$ cat src/rtl/branch_predict_resolve_pkg.sv
// Shared types and helpers for the branch prediction/resolution unit.
package bp_pkg;

  // 2-bit saturating counter encodings
  typedef enum logic [1:0] {
    SNT = 2'b00,
    WNT = 2'b01,
    WT  = 2'b10,
    ST  = 2'b11
  } ctr_e;

  // Branch record carried from ID into EX
  typedef struct packed {
    logic        valid;
    logic [31:0] pc;
    logic [31:0] imm;
    logic        pred;
  } bp_rec_t;

  // Saturating counter step toward the actual outcome
  function automatic logic [1:0] sat_update(input logic [1:0] ctr, input logic taken);
    logic [1:0] res;
    if (taken) begin
      res = (ctr == ST) ? ST : ctr + 2'b01;
    end else begin
      res = (ctr == SNT) ? SNT : ctr - 2'b01;
    end
    return res;
  endfunction

endpackage

$ cat src/rtl/branch_predict_resolve_if.sv
// Pipeline-side signal bundle of the branch prediction/resolution unit.
interface branch_predict_resolve_if;

  logic        id_beq;
  logic [31:0] id_pc;
  logic [31:0] id_imm;
  logic        stall;
  logic        ex_resolve;
  logic        ex_taken;
  logic        id_prediction;
  logic        wrong_prediction;
  logic        prediction;
  logic [31:0] PC_beq;
  logic [31:0] immData_beq;
  logic [15:0] branch_count;
  logic [15:0] mispredict_count;

  // Pipeline side: drives ID/EX information, receives mux controls
  modport master (
    output id_beq, id_pc, id_imm, stall, ex_resolve, ex_taken,
    input  id_prediction, wrong_prediction, prediction, PC_beq, immData_beq,
           branch_count, mispredict_count
  );

  // Predictor side
  modport slave (
    input  id_beq, id_pc, id_imm, stall, ex_resolve, ex_taken,
    output id_prediction, wrong_prediction, prediction, PC_beq, immData_beq,
           branch_count, mispredict_count
  );

endinterface

$ cat src/rtl/branch_predict_resolve_bht.sv
// Branch history table of 2-bit saturating counters: async read, sync update.
module bht_2bit
  import bp_pkg::*;
#(
  parameter int         IDX_BITS = 4,
  parameter logic [1:0] CTR_INIT = 2'b01
) (
  input  logic                clk,
  input  logic                rst_n,
  input  logic [IDX_BITS-1:0] rd_idx,
  output logic [1:0]          rd_ctr,
  input  logic                wr_en,
  input  logic [IDX_BITS-1:0] wr_idx,
  input  logic                wr_taken
);

  localparam int DEPTH = 1 << IDX_BITS;

  logic [1:0] ctr_q [DEPTH];
  logic [1:0] ctr_d [DEPTH];

  // Lookup returns the stored value; a same-cycle update is not bypassed
  assign rd_ctr = ctr_q[rd_idx];

  // Next value per entry: only the addressed counter moves
  always_comb begin
    for (int i = 0; i < DEPTH; i++) begin
      ctr_d[i] = ctr_q[i];
      if (wr_en && (wr_idx == IDX_BITS'(i))) begin
        ctr_d[i] = sat_update(ctr_q[i], wr_taken);
      end
    end
  end

  // Counter storage, all entries return to the initial bias on reset
  always_ff @(posedge clk or negedge rst_n) begin
    if (!rst_n) begin
      for (int i = 0; i < DEPTH; i++) ctr_q[i] <= CTR_INIT;
    end else begin
      for (int i = 0; i < DEPTH; i++) ctr_q[i] <= ctr_d[i];
    end
  end

endmodule

$ cat src/rtl/branch_predict_resolve.sv
// Predicts beq direction in ID, tracks the branch into EX and reports
// mispredictions plus the recorded PC/offset for fetch correction.
module branch_predict_resolve
  import bp_pkg::*;
#(
  parameter int         IDX_BITS = 4,
  parameter logic [1:0] CTR_INIT = 2'b01
) (
  input  logic                     clk,
  input  logic                     rst_n,
  branch_predict_resolve_if.slave  bus
);

  bp_rec_t     rec_q, rec_d;
  logic [15:0] branch_cnt_q, branch_cnt_d;
  logic [15:0] mispred_cnt_q, mispred_cnt_d;

  logic [1:0]  rd_ctr;
  logic        id_pred;
  logic        resolve_fire;
  logic        wrong;
  logic        unused_pc_bits;

  // Only the word-index bits of the PCs address the table
  assign unused_pc_bits = ^{bus.id_pc[31:IDX_BITS+2], bus.id_pc[1:0],
                            rec_q.pc[31:IDX_BITS+2], rec_q.pc[1:0]};

  // A resolve with no live record is ignored entirely
  assign resolve_fire = rec_q.valid & bus.ex_resolve;
  assign wrong        = resolve_fire & (bus.ex_taken != rec_q.pred);
  assign id_pred      = bus.id_beq & rd_ctr[1];

  bht_2bit #(
    .IDX_BITS (IDX_BITS),
    .CTR_INIT (CTR_INIT)
  ) u_bht (
    .clk      (clk),
    .rst_n    (rst_n),
    .rd_idx   (bus.id_pc[IDX_BITS+1:2]),
    .rd_ctr   (rd_ctr),
    .wr_en    (resolve_fire),
    .wr_idx   (rec_q.pc[IDX_BITS+1:2]),
    .wr_taken (bus.ex_taken)
  );

  // Record load/consume and statistics next-state
  always_comb begin
    rec_d         = rec_q;
    branch_cnt_d  = branch_cnt_q;
    mispred_cnt_d = mispred_cnt_q;
    if (!bus.stall) begin
      // The instruction in ID sits on the wrong path after a mispredict
      rec_d.valid = bus.id_beq & ~wrong;
      rec_d.pc    = bus.id_pc;
      rec_d.imm   = bus.id_imm;
      rec_d.pred  = id_pred;
    end else if (resolve_fire) begin
      // A held record must not resolve again on later stalled cycles
      rec_d.valid = 1'b0;
    end
    if (resolve_fire) begin
      branch_cnt_d = branch_cnt_q + 16'd1;
      if (wrong) mispred_cnt_d = mispred_cnt_q + 16'd1;
    end
  end

  // ID->EX record and statistics registers
  always_ff @(posedge clk or negedge rst_n) begin
    if (!rst_n) begin
      rec_q         <= '0;
      branch_cnt_q  <= '0;
      mispred_cnt_q <= '0;
    end else begin
      rec_q         <= rec_d;
      branch_cnt_q  <= branch_cnt_d;
      mispred_cnt_q <= mispred_cnt_d;
    end
  end

  assign bus.id_prediction    = id_pred;
  assign bus.wrong_prediction = wrong;
  assign bus.prediction       = rec_q.pred;
  assign bus.PC_beq           = rec_q.pc;
  assign bus.immData_beq      = rec_q.imm;
  assign bus.branch_count     = branch_cnt_q;
  assign bus.mispredict_count = mispred_cnt_q;

endmodule

$ cat src/flat_wrapper.sv
// flat-port wrapper written by rule: the top's interface ports become plain ports
module branch_predict_resolve_flat import bp_pkg::*;
#(
  parameter int         IDX_BITS = 4,
  parameter logic [1:0] CTR_INIT = 2'b01
)
  (clk, rst_n, bus_id_beq, bus_id_pc, bus_id_imm, bus_stall, bus_ex_resolve, bus_ex_taken, bus_id_prediction, bus_wrong_prediction, bus_prediction, bus_PC_beq, bus_immData_beq, bus_branch_count, bus_mispredict_count);
  branch_predict_resolve_if bus_i ();
  input  logic clk;
  input  logic rst_n;
  input wire logic [$bits(bus_i.id_beq)-1:0] bus_id_beq;
  input wire logic [$bits(bus_i.id_pc)-1:0] bus_id_pc;
  input wire logic [$bits(bus_i.id_imm)-1:0] bus_id_imm;
  input wire logic [$bits(bus_i.stall)-1:0] bus_stall;
  input wire logic [$bits(bus_i.ex_resolve)-1:0] bus_ex_resolve;
  input wire logic [$bits(bus_i.ex_taken)-1:0] bus_ex_taken;
  output wire logic [$bits(bus_i.id_prediction)-1:0] bus_id_prediction;
  output wire logic [$bits(bus_i.wrong_prediction)-1:0] bus_wrong_prediction;
  output wire logic [$bits(bus_i.prediction)-1:0] bus_prediction;
  output wire logic [$bits(bus_i.PC_beq)-1:0] bus_PC_beq;
  output wire logic [$bits(bus_i.immData_beq)-1:0] bus_immData_beq;
  output wire logic [$bits(bus_i.branch_count)-1:0] bus_branch_count;
  output wire logic [$bits(bus_i.mispredict_count)-1:0] bus_mispredict_count;
  assign bus_i.id_beq = bus_id_beq;
  assign bus_i.id_pc = bus_id_pc;
  assign bus_i.id_imm = bus_id_imm;
  assign bus_i.stall = bus_stall;
  assign bus_i.ex_resolve = bus_ex_resolve;
  assign bus_i.ex_taken = bus_ex_taken;
  assign bus_id_prediction = bus_i.id_prediction;
  assign bus_wrong_prediction = bus_i.wrong_prediction;
  assign bus_prediction = bus_i.prediction;
  assign bus_PC_beq = bus_i.PC_beq;
  assign bus_immData_beq = bus_i.immData_beq;
  assign bus_branch_count = bus_i.branch_count;
  assign bus_mispredict_count = bus_i.mispredict_count;
  branch_predict_resolve #(.IDX_BITS(IDX_BITS), .CTR_INIT(CTR_INIT)) u_core (.clk(clk), .rst_n(rst_n), .bus(bus_i));
endmodule
$ cat config.mk
export PLATFORM = asap7
export DESIGN_NAME = branch_predict_resolve_flat
export DESIGN_NICKNAME = d
export VERILOG_FILES = /design/src/rtl/branch_predict_resolve_pkg.sv /design/src/rtl/branch_predict_resolve_if.sv /design/src/rtl/branch_predict_resolve_bht.sv /design/src/rtl/branch_predict_resolve.sv /design/src/flat_wrapper.sv
export SDC_FILE = /design/constraint.sdc
export NUM_CORES = 1
export LEC_CHECK = 0
export BUFFER_PORTS_ARGS = -buffer_cell BUFx2_ASAP7_75t_R
export CAP_MARGIN = 10
export CORE_AREA = 0.5 0.5 15 18.1
export CORNER = TC
export CTS_CLUSTER_SIZE = 12
export DETAILED_ROUTE_END_ITERATION = 16
export DIE_AREA = 0 0 15.5 18.6
export GPL_ROUTABILITY_DRIVEN = 0
export PLACE_DENSITY = 0.66
export RECOVER_POWER = 50
export SYNTH_ARGS = -nofsm -noshare
export SYNTH_HDL_FRONTEND = slang
export SYNTH_HIERARCHICAL = 1
export SYNTH_MINIMUM_KEEP_SIZE = 0
export SYNTH_SLANG_ARGS = --single-unit
export TNS_END_PERCENT = 30
$ cat constraint.sdc
# times in ps, capacitances in fF
create_clock -name clk -period 277 [get_ports clk]
set_input_delay 13.85 -clock clk [delete_from_list [all_inputs] [get_ports clk]]
set_output_delay 13.85 -clock clk [all_outputs]
set_load 2 [all_outputs]
## Word-level counts from Yosys, hierarchy flattened

Cells that the tools add are included.

- Register bits after elaboration: 130
- Input bits: 70
- Output and inout port bits: 99
- Word-level logic and storage cells: 183

- $add $sub $neg: 34
- $lt $le $gt $ge: 1
- Equality and inequality tests: 33
- Multiplexer cells: 53
- Bitwise gates (word level): 6
- Reduce and logical (&&, ||, !) cells: 34

Operator list:

| cell | count |
|---|---|
| 2-bit two-way mux | 50 |
| 16-bit by 1-bit adder with 16-bit output, second input constant | 2 |
| 2-bit by 1-bit adder with 2-bit output, second input constant | 16 |
| 2-bit equality test, second input constant | 16 |
| 4-bit equality test, second input constant | 8 |
| 2-bit logical NOT | 16 |
| 2-bit by 1-bit subtractor with 2-bit output, second input constant | 16 |
| 4-bit by 3-bit equality test with 1-bit output, second input constant | 4 |
| 1-bit logical AND | 16 |
| 2-bit binary-select mux with 4-bit select | 1 |
| 4-bit by 2-bit equality test with 1-bit output, second input constant | 2 |
| 5-bit >= comparator, second input constant | 1 |
| 4-bit inverter with 5-bit output | 1 |
| 1-bit AND | 4 |
| 4-bit by 1-bit equality test with 1-bit output, second input constant | 1 |
| 4-bit logical NOT | 1 |
| 1-bit two-way mux | 2 |
| 2-bit by 1-bit != test with 1-bit output, second input constant | 1 |
| 2-bit AND reduction | 1 |
| 1-bit != test | 1 |
| 1-bit inverter | 1 |

## Logic depth before layout (Yosys ltp)

Gate-level depths: netlist of the first run.

- Depth after elaboration: 5
- Depth in mapped cells: 9
- Mapped depth without buffers: 7

## Hierarchy

The synthesis of the first run kept the hierarchy.

By module, submodules not included:

| module | times used | cells an instance | area each (µm²) | sequential area each (µm²) |
|---|---|---|---|---|
| branch_predict_resolve | 1 | 490 | 68.482 | 37.150 |
| bht_2bit | 1 | 246 | 32.688 | 12.131 |

## Worst setup path before layout of the first run

OpenSTA, ideal clock, no wires.

- Path type: reg2reg
- Start point: register u_core/rec_q[65] in the netlist's numbering
- End point: register u_core/u_bht/ctr_q[30] in the netlist's numbering
- Library setup time: 8.5 ps
- Data arrival time: 275.9 ps
- Required time: 268.5 ps
- Path slack: -7.4 ps
- Stages on the path, launching flop included: 8
- Buffers on the path: 0
- Period minus slack after synthesis: 284.4 ps
- Path through: DFFASRHQNx1 > INVx1 > NAND2x1 > INVx1 > INVx4 > OR5x1 > OR3x1 > OA211x2

- Word-level cells in the longest chain between the ends: 2

RTL lines:

| item | RTL line | source |
|---|---|---|
| start, declared | branch_predict_resolve.sv:14 | `bp_rec_t rec_q, rec_d;` |
| start signal, assigned | branch_predict_resolve.sv:74 | `rec_q <= rec_d;` |
| 1-bit AND | branch_predict_resolve.sv:29 | `assign resolve_fire = rec_q.valid & bus.ex_resolve;` |
| net u_core.resolve_fire | branch_predict_resolve.sv:20 | `logic resolve_fire;` |
| 1-bit logical AND | branch_predict_resolve_bht.sv:29 | `if (wr_en && (wr_idx == IDX_BITS'(i))) begin` |
| end, declared | branch_predict_resolve_bht.sv:19 | `logic [1:0] ctr_q [DEPTH];` |

The timed path passes the listed nets, and every way through them passes these cells.
A chain may end at the register's enable or synchronous reset.

## Worst setup path after layout of the first run

- Start point: register u_core/u_bht/ctr_q[17] in the netlist's numbering
- End point: output bus_id_prediction

- Word-level cells in the longest chain between the ends: 4

RTL lines:

| item | RTL line | source |
|---|---|---|
| 2-bit binary-select mux with 4-bit select | branch_predict_resolve_bht.sv:23 | `assign rd_ctr = ctr_q[rd_idx];` |
| 2-bit two-way mux (not written as such) (2 in series) | branch_predict_resolve_bht.sv:23 |  |
| net u_core.rd_ctr[1] | branch_predict_resolve.sv:18 | `logic [1:0] rd_ctr;` |
| 1-bit AND | branch_predict_resolve.sv:31 | `assign id_pred = bus.id_beq & rd_ctr[1];` |
| end, declared | flat_wrapper.sv:17 | `output wire logic [$bits(bus_i.id_prediction)-1:0] bus_id_prediction;` |

The timed path passes the listed nets, and every way through them passes these cells. The select of a mux whose other input is x is not followed.

==> impl_results.md, run 1 <==
- First-pass GRT wire length: 3.62 mm
- Pleak: 104 nW
- Core ar.: 253 um^2
- Failing checks: negative setup slack
- Max-Cap Viols: 0
- Pwr dens: 11600 nW/um^2
- Peak VDD IR: 4650 uV
- Vias in the first global route: 7511
- Max Clk Rate: 3200 MHz
- Clock power share: 0.339
- Initial core utilization: 0.391
- Comb power frac: 0.286
- # fillers: 1227
- DRT Pass-1 Iters: 3
- Mean Syn Cell Area: 0.139 um^2
- Post-Syn Instances: 715
- FF-to-FF setup slack: 7 ps
- Crit path max fanout: 4
- Drt total wl: 2.35 mm
- Total GRT Usage: 0.0967
- Hpwl dp: 1.45 mm
- Worst EP arrival: 298 ps
- Fin. max-slew vios: 0
- Num CTS Buffers: 17
- Ant diodes: 0
- Clock root buffer: BUFx4
- Rows: 65
- Measured slew at the worst slew-check pin: 215 ps
- Fin worst setup slack: -35.2 ps
- Setup-failing EPs final: 1
- Net switching fraction of the power: 0.308
- Fraction of layout cells with a size suffix above 1: 0.509
- H-tree lvl count: 4
- Vias post-DR: 8213
- Syn-to-layout area delta: 42.4%
- Top-Level Pins: 169
- Sequential share of power: 0.374
- Die Height: 18.6 um
- Dpl cell area: 117 um^2
- CP Data Required Time: 263 ps
- WL/cell: 1.71 um
- Kind of critical path: flop to primary output
- Initial DRC count: 179
- RSZ-0062 raised after global routing: yes
- Clk Latency, worst-skew pair: 84 ps
- DRC: 0
- Fin nets: 1304
- YS warnings: 34
- Setup crit start kind: flop
- Min-delay worst type: primary input to flop
- Clock Tree Buf Depth: 2
- Non-Filler Cell Area, Final: 141 um^2
- Dpl cells: 1079
- Power Internal: 1.13 mW
- Die outline area: 288 um^2
- Worst clock skew: 5.20 ps
- Tmin final: 312 ps
- Sw power: 504 uW
- Tcrit/Tclk final: 1.13
- CTS tree: built
- Pin count of the biggest net entering global routing: 67
- Die width: 15.5 um
- Routed vias/inst: 5.97
- Final Non-Filler Cells: 1376
- GR Overflow Total: 0
- PortBufs: 168
- Crit end category: primary output
- Final Hold Viols: 0
- Clock sink total: 130
- Outcome: finished with violations
- Hold_ws: 4.48 ps
- Clock Pin Slew Worst Setup and Hold Paths: 14 ps
- Post-DRT Antenna Nets: 0
- Worst slew margin: 0.329
- Fin util: 0.557
- Mapped cell area: 99.0 um^2
- Pre-CTS setup slack: 6.34 ps
-- per-layer routing --
layer	track usage	up-vias	wire length [um]
M1	-	3125	-
M7	0	-	0
M5	0.0274	0	79
M4	0.0327	102	230
M2	0.207	4419	814
M3	0.204	567	1230
M6	0	0	0
-- worst paths after layout --
kind / startpoint / end / depth (start not counted)
setup / recovery: u_core/u_bht/ctr_q[17]$_DFFE_PN0P_ / bus_id_prediction / 6
hold / removal: bus_ex_resolve / u_core/rec_q[65]$_DFFE_PN0P_ / 5
setup reg to reg: u_core/bus.mispredict_count[2]$_DFFE_PN0P_ / u_core/bus.mispredict_count[10]$_DFFE_PN0P_ / 4
hold reg to reg: u_core/u_bht/ctr_q[20]$_DFFE_PN1P_ / u_core/u_bht/ctr_q[20]$_DFFE_PN1P_ / 1
max in group asynchronous: rst_n / u_core/u_bht/ctr_q[0]$_DFFE_PN1P_ / 5
min in group asynchronous: rst_n / u_core/bus.immData_beq[27]$_DFFE_PN0N_ / 5
-- what timing repair did --
item / 4_1_cts / 5_1_grt
setup buffers: 5 / 1
pin swaps: 6 / 5
endpoints found under the hold margin: 106 / 36
setup endpoints to repair: 2 / 5
resized for setup: 4 / 3
hold buffers: 224 / 36
-- layout make-up --
type | instances | area [um^2] | share of cell area
clock inverters | 7 | 0.569 | 0.00403
multi-input cells | 351 | 36.5 | 0.259
flip-flops and latches | 130 | 49.3 | 0.349
tie cells | 130 | 5.69 | 0.0403
clock buffers | 24 | 4.37 | 0.0310
inverters | 137 | 6.09 | 0.0432
well taps | 130 | 3.79 | 0.0269
repair buffers | 467 | 34.8 | 0.247
-- cell usage in the layout (no fill, tap or decap), drive strengths merged, types with 10 or more instances in the layout --
cell type and count:
OR4 20, XNOR2 27, OA211 11, OAI21 21
BUF 491, AOI21 15, OR3 24, AOI211 12
OR5 10, DFFASRHQN 130, OA21 19, INV 144
AO21 90, AND2 71, TIEHI 130, NAND2 14
-- metrics by stage --
step                TNS, ps  power [mW]
finish                -35.2        1.64
floorplan                 0       0.892
global route          -49.7        1.69
detailed placement        0        1.01
CTS                   -40.1        1.63
global placement          0        1.01
-- power by group through the flow --
stage          clock (mW)  combinational [mW]  sequential (mW)
2_1_floorplan           0               0.265            0.628
3_3_place_gp            0               0.389            0.621
3_5_place_dp            0               0.390            0.621
4_1_cts             0.562               0.456            0.612
5_1_grt             0.580               0.491            0.617
6_report            0.555               0.469            0.613
-- worst max-delay path, cell delays in order (launching register included) --
cell and delay (ps):
DFFASRHQNx1 73, NAND2x1 12, OA211x2 37, OR4x1 33, AND4x1 17, AND2x2 22
BUFx6f 19
-- registers in the layout, summed over array words and instances (netlist names) --
signal / flops
u_core/u_bht/ctr_q: 32
u_core/bus.prediction: 1
u_core/bus.mispredict_count: 16
u_core/bus.immData_beq: 32
u_core/rec_q: 1
u_core/bus.PC_beq: 32
u_core/bus.branch_count: 16
No activity file was read; power rests on OpenSTA's default activity.
==> run 2, diff against run 1 <==
--- a/config.mk
+++ b/config.mk
@@ -7,3 +7,2 @@
 export LEC_CHECK = 0
-export BUFFER_PORTS_ARGS = -buffer_cell BUFx2_ASAP7_75t_R
 export CAP_MARGIN = 10
@@ -14,4 +13,4 @@
 export DIE_AREA = 0 0 15.5 18.6
+export DONT_BUFFER_PORTS = 1
 export GPL_ROUTABILITY_DRIVEN = 0
-export PLACE_DENSITY = 0.66
 export RECOVER_POWER = 50
==> constraint.sdc (replaced) <==
# times in ps, capacitances in fF
create_clock -name clk -period 277 [get_ports clk]
set_input_delay 69.25 -clock clk [delete_from_list [all_inputs] [get_ports clk]]
set_output_delay 69.25 -clock clk [all_outputs]
set_load 2 [all_outputs]
==> run 2 against run 1 <==
Against the previous run: the run ends with max-capacitance violations, max-slew violations, negative setup slack unresolved; sequential share of layout area up 6.5 points; core utilization down 8.8 points; clock power up 5.4%; largest cell class unchanged.
==> impl_results.md, run 2 (synthesis gave the netlist of run 1 again) <==
- Max-Cap Viols: 1 (was 0)
- Fin. max-slew vios: 131 (was 0)
- Drt total wl: 1.95 mm (was 2.35 mm)
- Most frequent cells in the layout: DFFASRHQNx1 (130), TIEHIx1 (130), INVx1 (126) (was BUFx2 (433), INVx1 (132), DFFASRHQNx1 (130), TIEHIx1 (130), AO21x1 (90))
- Worst clock skew: 5.44 ps (was 5.20 ps)
- Top-Level Pins: 169 (unchanged)
- Num CTS Buffers: 17 (unchanged)
- Kind of critical path: flop to primary output (unchanged)
- Multi-input gate area: 36.5 um^2 (about the same)
- Tcrit/Tclk final: 1.25 (was 1.13)
- Vias in the first global route: 5976 (was 7511)
- Hold_ws: 6.10 ps (was 4.48 ps)
- Final Hold Viols: 0 (unchanged)
- Outcome: finished with violations (unchanged)
- Crit path max fanout: 3 (was 4)
- Fin worst setup slack: -68.2 ps (was -35.2 ps)
- Clock root buffer: BUFx4 (unchanged)
- Dpl cell area: 104 um^2 (was 117 um^2)
- Register Area: 49.3 um^2 (unchanged)
- H-tree lvl count: 4 (unchanged)
- Non-Filler Cell Area, Final: 119 um^2 (was 141 um^2)
- Peak VDD IR: 4580 uV (was 4650 uV)
- Ant diodes: 0 (unchanged)
- Die width: 15.5 um (unchanged)
- Pin count of the biggest net entering global routing: 131 (was 67)
- Initial DRC count: 170 (was 179)
- Failing checks: max-capacitance violations, max-slew violations, negative setup slack (was negative setup slack)
- DRC: 0 (unchanged)
- Fin nets: 992 (was 1304)
- Max Clk Rate: 2900 MHz (was 3200 MHz)
- DRT Pass-1 Iters: 4 (was 3)
- Routed vias/inst: 6.23 (was 5.97)
- Pleak: 83.9 nW (was 104 nW)
- Worst EP arrival: 276 ps (was 298 ps)
- Initial core utilization: 0.391 (unchanged)
- Clock Tree Buf Depth: 2 (unchanged)
- Total GRT Usage: 0.0815 (was 0.0967)
- Syn-to-layout area delta: 20.1% (was 42.4%)
- Setup crit start kind: flop (unchanged)
- Vias post-DR: 6631 (was 8213)
- Hpwl dp: 1.27 mm (was 1.45 mm)
- Core ar.: 253 um^2 (unchanged)
- Clock Pin Slew Worst Setup and Hold Paths: 15 ps (was 14 ps)
- CP Data Required Time: 208 ps (was 263 ps)
- Clk Latency, worst-skew pair: 84 ps (about the same)
- Die Height: 18.6 um (unchanged)
- Die outline area: 288 um^2 (unchanged)
- First-pass GRT wire length: 3.02 mm (was 3.62 mm)
- # fillers: 1294 (was 1227)
- Setup-failing EPs final: 2 (was 1)
- CTS tree: built (unchanged)
- Min-delay worst type: primary input to flop (unchanged)
- Rows: 65 (unchanged)
- Fraction of layout cells with a size suffix above 1: 0.352 (was 0.509)
- Pwr dens: 12900 nW/um^2 (was 11600 nW/um^2)
- WL/cell: 1.83 um (was 1.71 um)
- PortBufs: 0 (was 168)
- GR Overflow Total: 0 (unchanged)
- RSZ-0062 raised after global routing: yes (unchanged)
- Post-DRT Antenna Nets: 0 (unchanged)
- Clock sink total: 130 (unchanged)
- Worst slew margin: -0.303 (was 0.329)
- Measured slew at the worst slew-check pin: 417 ps (was 215 ps)
- Crit end category: primary output (unchanged)
- Tmin final: 345 ps (was 312 ps)
-- run 2: repair_timing --
action	CTS	global route
setup buffers	5	7
endpoints found under the hold margin	214	33
hold buffers	82	32
setup endpoints to repair	6	9
pin swaps	8	3
-- run 2: report_power, final --
group | switching [mW] | internal, mW
clock | 0.241 | 0.344
sequential | 0.0508 | 0.560
combinational | 0.188 | 0.154
total | 0.480 | 1.06
-- run 2: final timing paths --
| kind | startpoint | to | slack, ps | cells after the start |
|---|---|---|---|---|
| worst max-delay path | u_core/u_bht/ctr_q[31]$_DFFE_PN0P_ | bus_id_prediction | -68 | 5 |
| worst min-delay path | bus_id_imm[11] | u_core/bus.immData_beq[11]$_DFFE_PN0N_ | 6 | 2 |
| min in group asynchronous | rst_n | u_core/u_bht/ctr_q[9]$_DFFE_PN0P_ | 88 | 2 |
| max in group asynchronous | rst_n | u_core/u_bht/ctr_q[0]$_DFFE_PN1P_ | 28 | 2 |
| worst min register to register | u_core/u_bht/ctr_q[20]$_DFFE_PN1P_ | u_core/u_bht/ctr_q[20]$_DFFE_PN1P_ | 59 | 1 |
| worst max register to register | u_core/rec_q[65]$_DFFE_PN0P_ | u_core/u_bht/ctr_q[30]$_DFFE_PN1P_ | 2 | 7 |
-- run 2: metal layers --
layer	wire, um	vias up	global-route usage
M2	743	3654	0.186
M1	-	2502	-
M7	0	-	0
M6	0	0	0
M5	96	2	0.0274
M3	919	369	0.155
M4	189	104	0.0331
-- run 2: worst max-delay path, stage by stage, from the launching register on --
cell and delay (ps):
DFFASRHQNx1 67, INVx2 14, OA211x2 32, OR4x1 37, AND4x1 22, AND2x4 21
-- run 2: final cells by class --
type / count / area share
Multi-Input combinational cell: 351 / 0.307
Clock buffer: 23 / 0.0373
Sequential cell: 130 / 0.414
Tie cell: 130 / 0.0478
Inverter: 137 / 0.0522
Tap cell: 130 / 0.0319
Timing Repair Buffer: 155 / 0.102
Clock inverter: 9 / 0.00687
-- run 2: stage by stage --
stage / cells / TNS [ps] / setup WS, ps / total power, mW / utilization
floorplan: 843 / -6.78 / -6.78 / 0.894 / -
global placement: 907 / 0 / 10.3 / 0.911 / 0.411
detailed placement: 907 / 0 / 8.02 / 0.914 / 0.411
global route: 1065 / -128 / -78.7 / 1.59 / 0.470
CTS: 1026 / -121 / -71.5 / 1.54 / 0.458
finish: 1065 / -99.9 / -68.2 / 1.54 / 0.470
==> run 3, diff against run 2 <==
- CELL_PAD_IN_SITES_DETAIL_PLACEMENT: not set -> 1
- CELL_PAD_IN_SITES_GLOBAL_PLACEMENT: not set -> 2
- CORE_AREA: 0.5 0.5 15 18.1 -> 0.5 0.5 15.7 19
- DIE_AREA: 0 0 15.5 18.6 -> 0 0 16.2 19.5
- PLACE_DENSITY_LB_ADDON: not set -> 0.1
==> run 3 against run 2 <==
Against the previous run: the run still ends with max-capacitance violations, max-slew violations, negative setup slack unresolved; combinational power shrank 2%; clock power shrank 3%; core utilization shrank 4.8 points; sequential power is essentially flat; total power shrank 1.5%; clock-buffer cell count grew 4; flip-flop and latch count is the same; final area shrank 1.5%; critical path type unchanged; critical endpoint unchanged.
==> impl_results.md, run 3 (synthesis gave the netlist of run 1 again) <==
- Outcome: finished with violations (unchanged)
- Failing checks: max-capacitance violations, max-slew violations, negative setup slack (unchanged)
- Register Area: 49.3 um^2 (unchanged)
- Clock Pin Slew Worst Setup and Hold Paths: 15 ps (about the same)
- WL/cell: 2.14 um (was 1.83 um)
- Dpl cell area: 105 um^2 (was 104 um^2)
- PortBufs: 0 (unchanged)
- Net switching fraction of the power: 0.299 (was 0.312)
- Initial core utilization: 0.357 (was 0.391)
- Ant diodes: 0 (unchanged)
- Most frequent cells in the layout: DFFASRHQNx1 (130), TIEHIx1 (130), INVx1 (124) (was DFFASRHQNx1 (130), TIEHIx1 (130), INVx1 (126))
- Vias post-DR: 6594 (was 6631)
- Sequential share of power: 0.404 (was 0.397)
- Clock root buffer: BUFx4 (unchanged)
- Worst clock skew: 5.42 ps (was 5.44 ps)
- Die Height: 19.5 um (was 18.6 um)
- Sw power: 453 uW (was 480 uW)
- Fin nets: 965 (was 992)
- Total GRT Usage: 0.0860 (was 0.0815)
- Clk Latency, worst-skew pair: 84 ps (about the same)
- Hpwl dp: 1.53 mm (was 1.27 mm)
- FF-to-FF setup slack: 9 ps (was 2 ps)
- Initial DRC count: 139 (was 170)
- H-tree lvl count: 4 (unchanged)
- Power Internal: 1.06 mW (about the same)
- Max-Cap Viols: 1 (unchanged)
- Vias in the first global route: 6448 (was 5976)
- Routed wl M3: 1.14 mm (was 919 um)
- Fin worst setup slack: -68.6 ps (was -68.2 ps)
- GR Overflow Total: 0 (unchanged)
- Peak VDD IR: 4400 uV (was 4580 uV)
- Pwr dens: 12900 nW/um^2 (about the same)
- Setup-failing EPs final: 11 (was 2)
- Max Clk Rate: 2890 MHz (was 2900 MHz)
- Multi-input gate area: 36.5 um^2 (about the same)
- Clock Tree Buf Depth: 2 (unchanged)
- Tcrit/Tclk final: 1.25 (about the same)
- Final Hold Viols: 0 (unchanged)
- Kind of critical path: flop to primary output (unchanged)
- Rows: 68 (was 65)
- Worst min-delay path startpoint: bus_id_pc[18] (was bus_id_imm[11])
- Pleak: 82.1 nW (was 83.9 nW)
- Setup crit start kind: flop (unchanged)
- Fraction of layout cells with a size suffix above 1: 0.331 (was 0.352)
- # fillers: 1748 (was 1294)
- Final Non-Filler Cells: 1041 (was 1065)
- Core ar.: 278 um^2 (was 253 um^2)
- Pin count of the biggest net entering global routing: 131 (unchanged)
- Die width: 16.2 um (was 15.5 um)
- CTS tree: built (unchanged)
- CP Data Required Time: 208 ps (about the same)
- Worst slew margin: -0.708 (was -0.303)
- Non-Filler Cell Area, Final: 117 um^2 (was 119 um^2)
- Worst EP arrival: 276 ps (about the same)
- M4 Wirelength: 186 um (was 189 um)
- Fin. max-slew vios: 131 (unchanged)
- Hold_ws: 5.54 ps (was 6.10 ps)
- Min-delay worst type: primary input to flop (unchanged)
- Syn-to-layout area delta: 18.3% (was 20.1%)
- Comb power frac: 0.222 (about the same)
- Crit path max fanout: 2 (was 3)
- Routed vias/inst: 6.33 (was 6.23)
- Dpl cells: 921 (was 907)
- RSZ-0062 raised after global routing: yes (unchanged)
- Drt total wl: 2.23 mm (was 1.95 mm)
- Clock sink total: 130 (unchanged)
- DRC: 0 (unchanged)
- First-pass GRT wire length: 3.43 mm (was 3.02 mm)
- Measured slew at the worst slew-check pin: 546 ps (was 417 ps)
- Tmin final: 346 ps (was 345 ps)
- M2 wire length: 801 um (was 743 um)
- DRT Pass-1 Iters: 2 (was 4)
- Num CTS Buffers: 17 (unchanged)
- Top-Level Pins: 169 (unchanged)
- Die outline area: 316 um^2 (was 288 um^2)
- Post-DRT Antenna Nets: 0 (unchanged)
- Worst R2R Start: u_core/bus.branch_count[2]$_DFFE_PN0P_ (was u_core/rec_q[65]$_DFFE_PN0P_)
- Clock power share: 0.374 (was 0.381)
- Crit path launch: u_core/u_bht/ctr_q[9]$_DFFE_PN0P_ (was u_core/u_bht/ctr_q[31]$_DFFE_PN0P_)
- Crit end category: primary output (unchanged)
run 3: changes by cell type in the layout (fill, tap and decap cells not counted), sizes merged:
| cell | change |
|---|---|
| BUF | -23 |
| INV | -7 |
run 3: per-stage QoR:
step           setup TNS (ps)  total power [mW]  utilization  setup WS, ps
3_3_place_gp                0             0.915        0.379          8.20
6_report                 -283              1.52        0.422         -68.6
3_5_place_dp                0             0.920        0.379          4.79
5_1_grt                  -185              1.57        0.422         -79.8
4_1_cts                  -119              1.53        0.417         -72.5
2_1_floorplan           -6.78             0.894            -         -6.78
run 3: path summary, 6_finish.rpt:
| kind | depth (start not counted) | to |
|---|---|---|
| setup / recovery | 5 | bus_id_prediction |
| hold / removal | 2 | u_core/bus.PC_beq[18]$_DFFE_PN0N_ |
| setup reg to reg | 5 | u_core/bus.branch_count[8]$_DFFE_PN0P_ |
| hold reg to reg | 1 | u_core/u_bht/ctr_q[20]$_DFFE_PN1P_ |
| max in group asynchronous | 2 | u_core/u_bht/ctr_q[14]$_DFFE_PN1P_ |
| min in group asynchronous | 2 | u_core/bus.immData_beq[24]$_DFFE_PN0N_ |
run 3: area by class of cell:
cell class,instances,area share
tap,136,0.0339
clock inverter,2,0.00149
tie,130,0.0485
multi-input combinational,351,0.312
sequential,130,0.421
inverter,137,0.0530
clock buffer,27,0.0412
timing repair buffer,128,0.0895
run 3: timing repair:
action	in CTS	in global routing
pin swaps	12	4
cloned	0	0
setup buffers	5	0
endpoints found under the setup margin	4	6
hold buffers	67	19
hold endpoints to repair	214	23
run 3: critical path, stage by stage, from the launching register on:
cell and delay (ps):
DFFASRHQNx1 64, NAND2x1 10, OA211x2 35, OR4x1 39
AND4x1 21, AND2x4 21
run 3: layer usage:
| metal | vias to the layer above | part of all wire | GRT usage |
|---|---|---|---|
| M3 | 309 | 0.51 | 0.178 |
| M4 | 105 | 0.083 | 0.0343 |
| M1 | 2446 | - | - |
| M2 | 3734 | 0.36 | 0.180 |
| M5 | 0 | 0.044 | 0.0284 |
| M6 | 0 | 0 | 0 |
| M7 | - | 0 | 0 |
run 3: power by group through the flow:
stage,clock [mW],combinational [mW],sequential [mW]
after floorplan,0,0.266,0.628
after global placement,0,0.296,0.619
after detailed placement,0,0.300,0.620
after CTS,0.579,0.335,0.611
after global routing,0.595,0.354,0.616
final,0.567,0.336,0.612
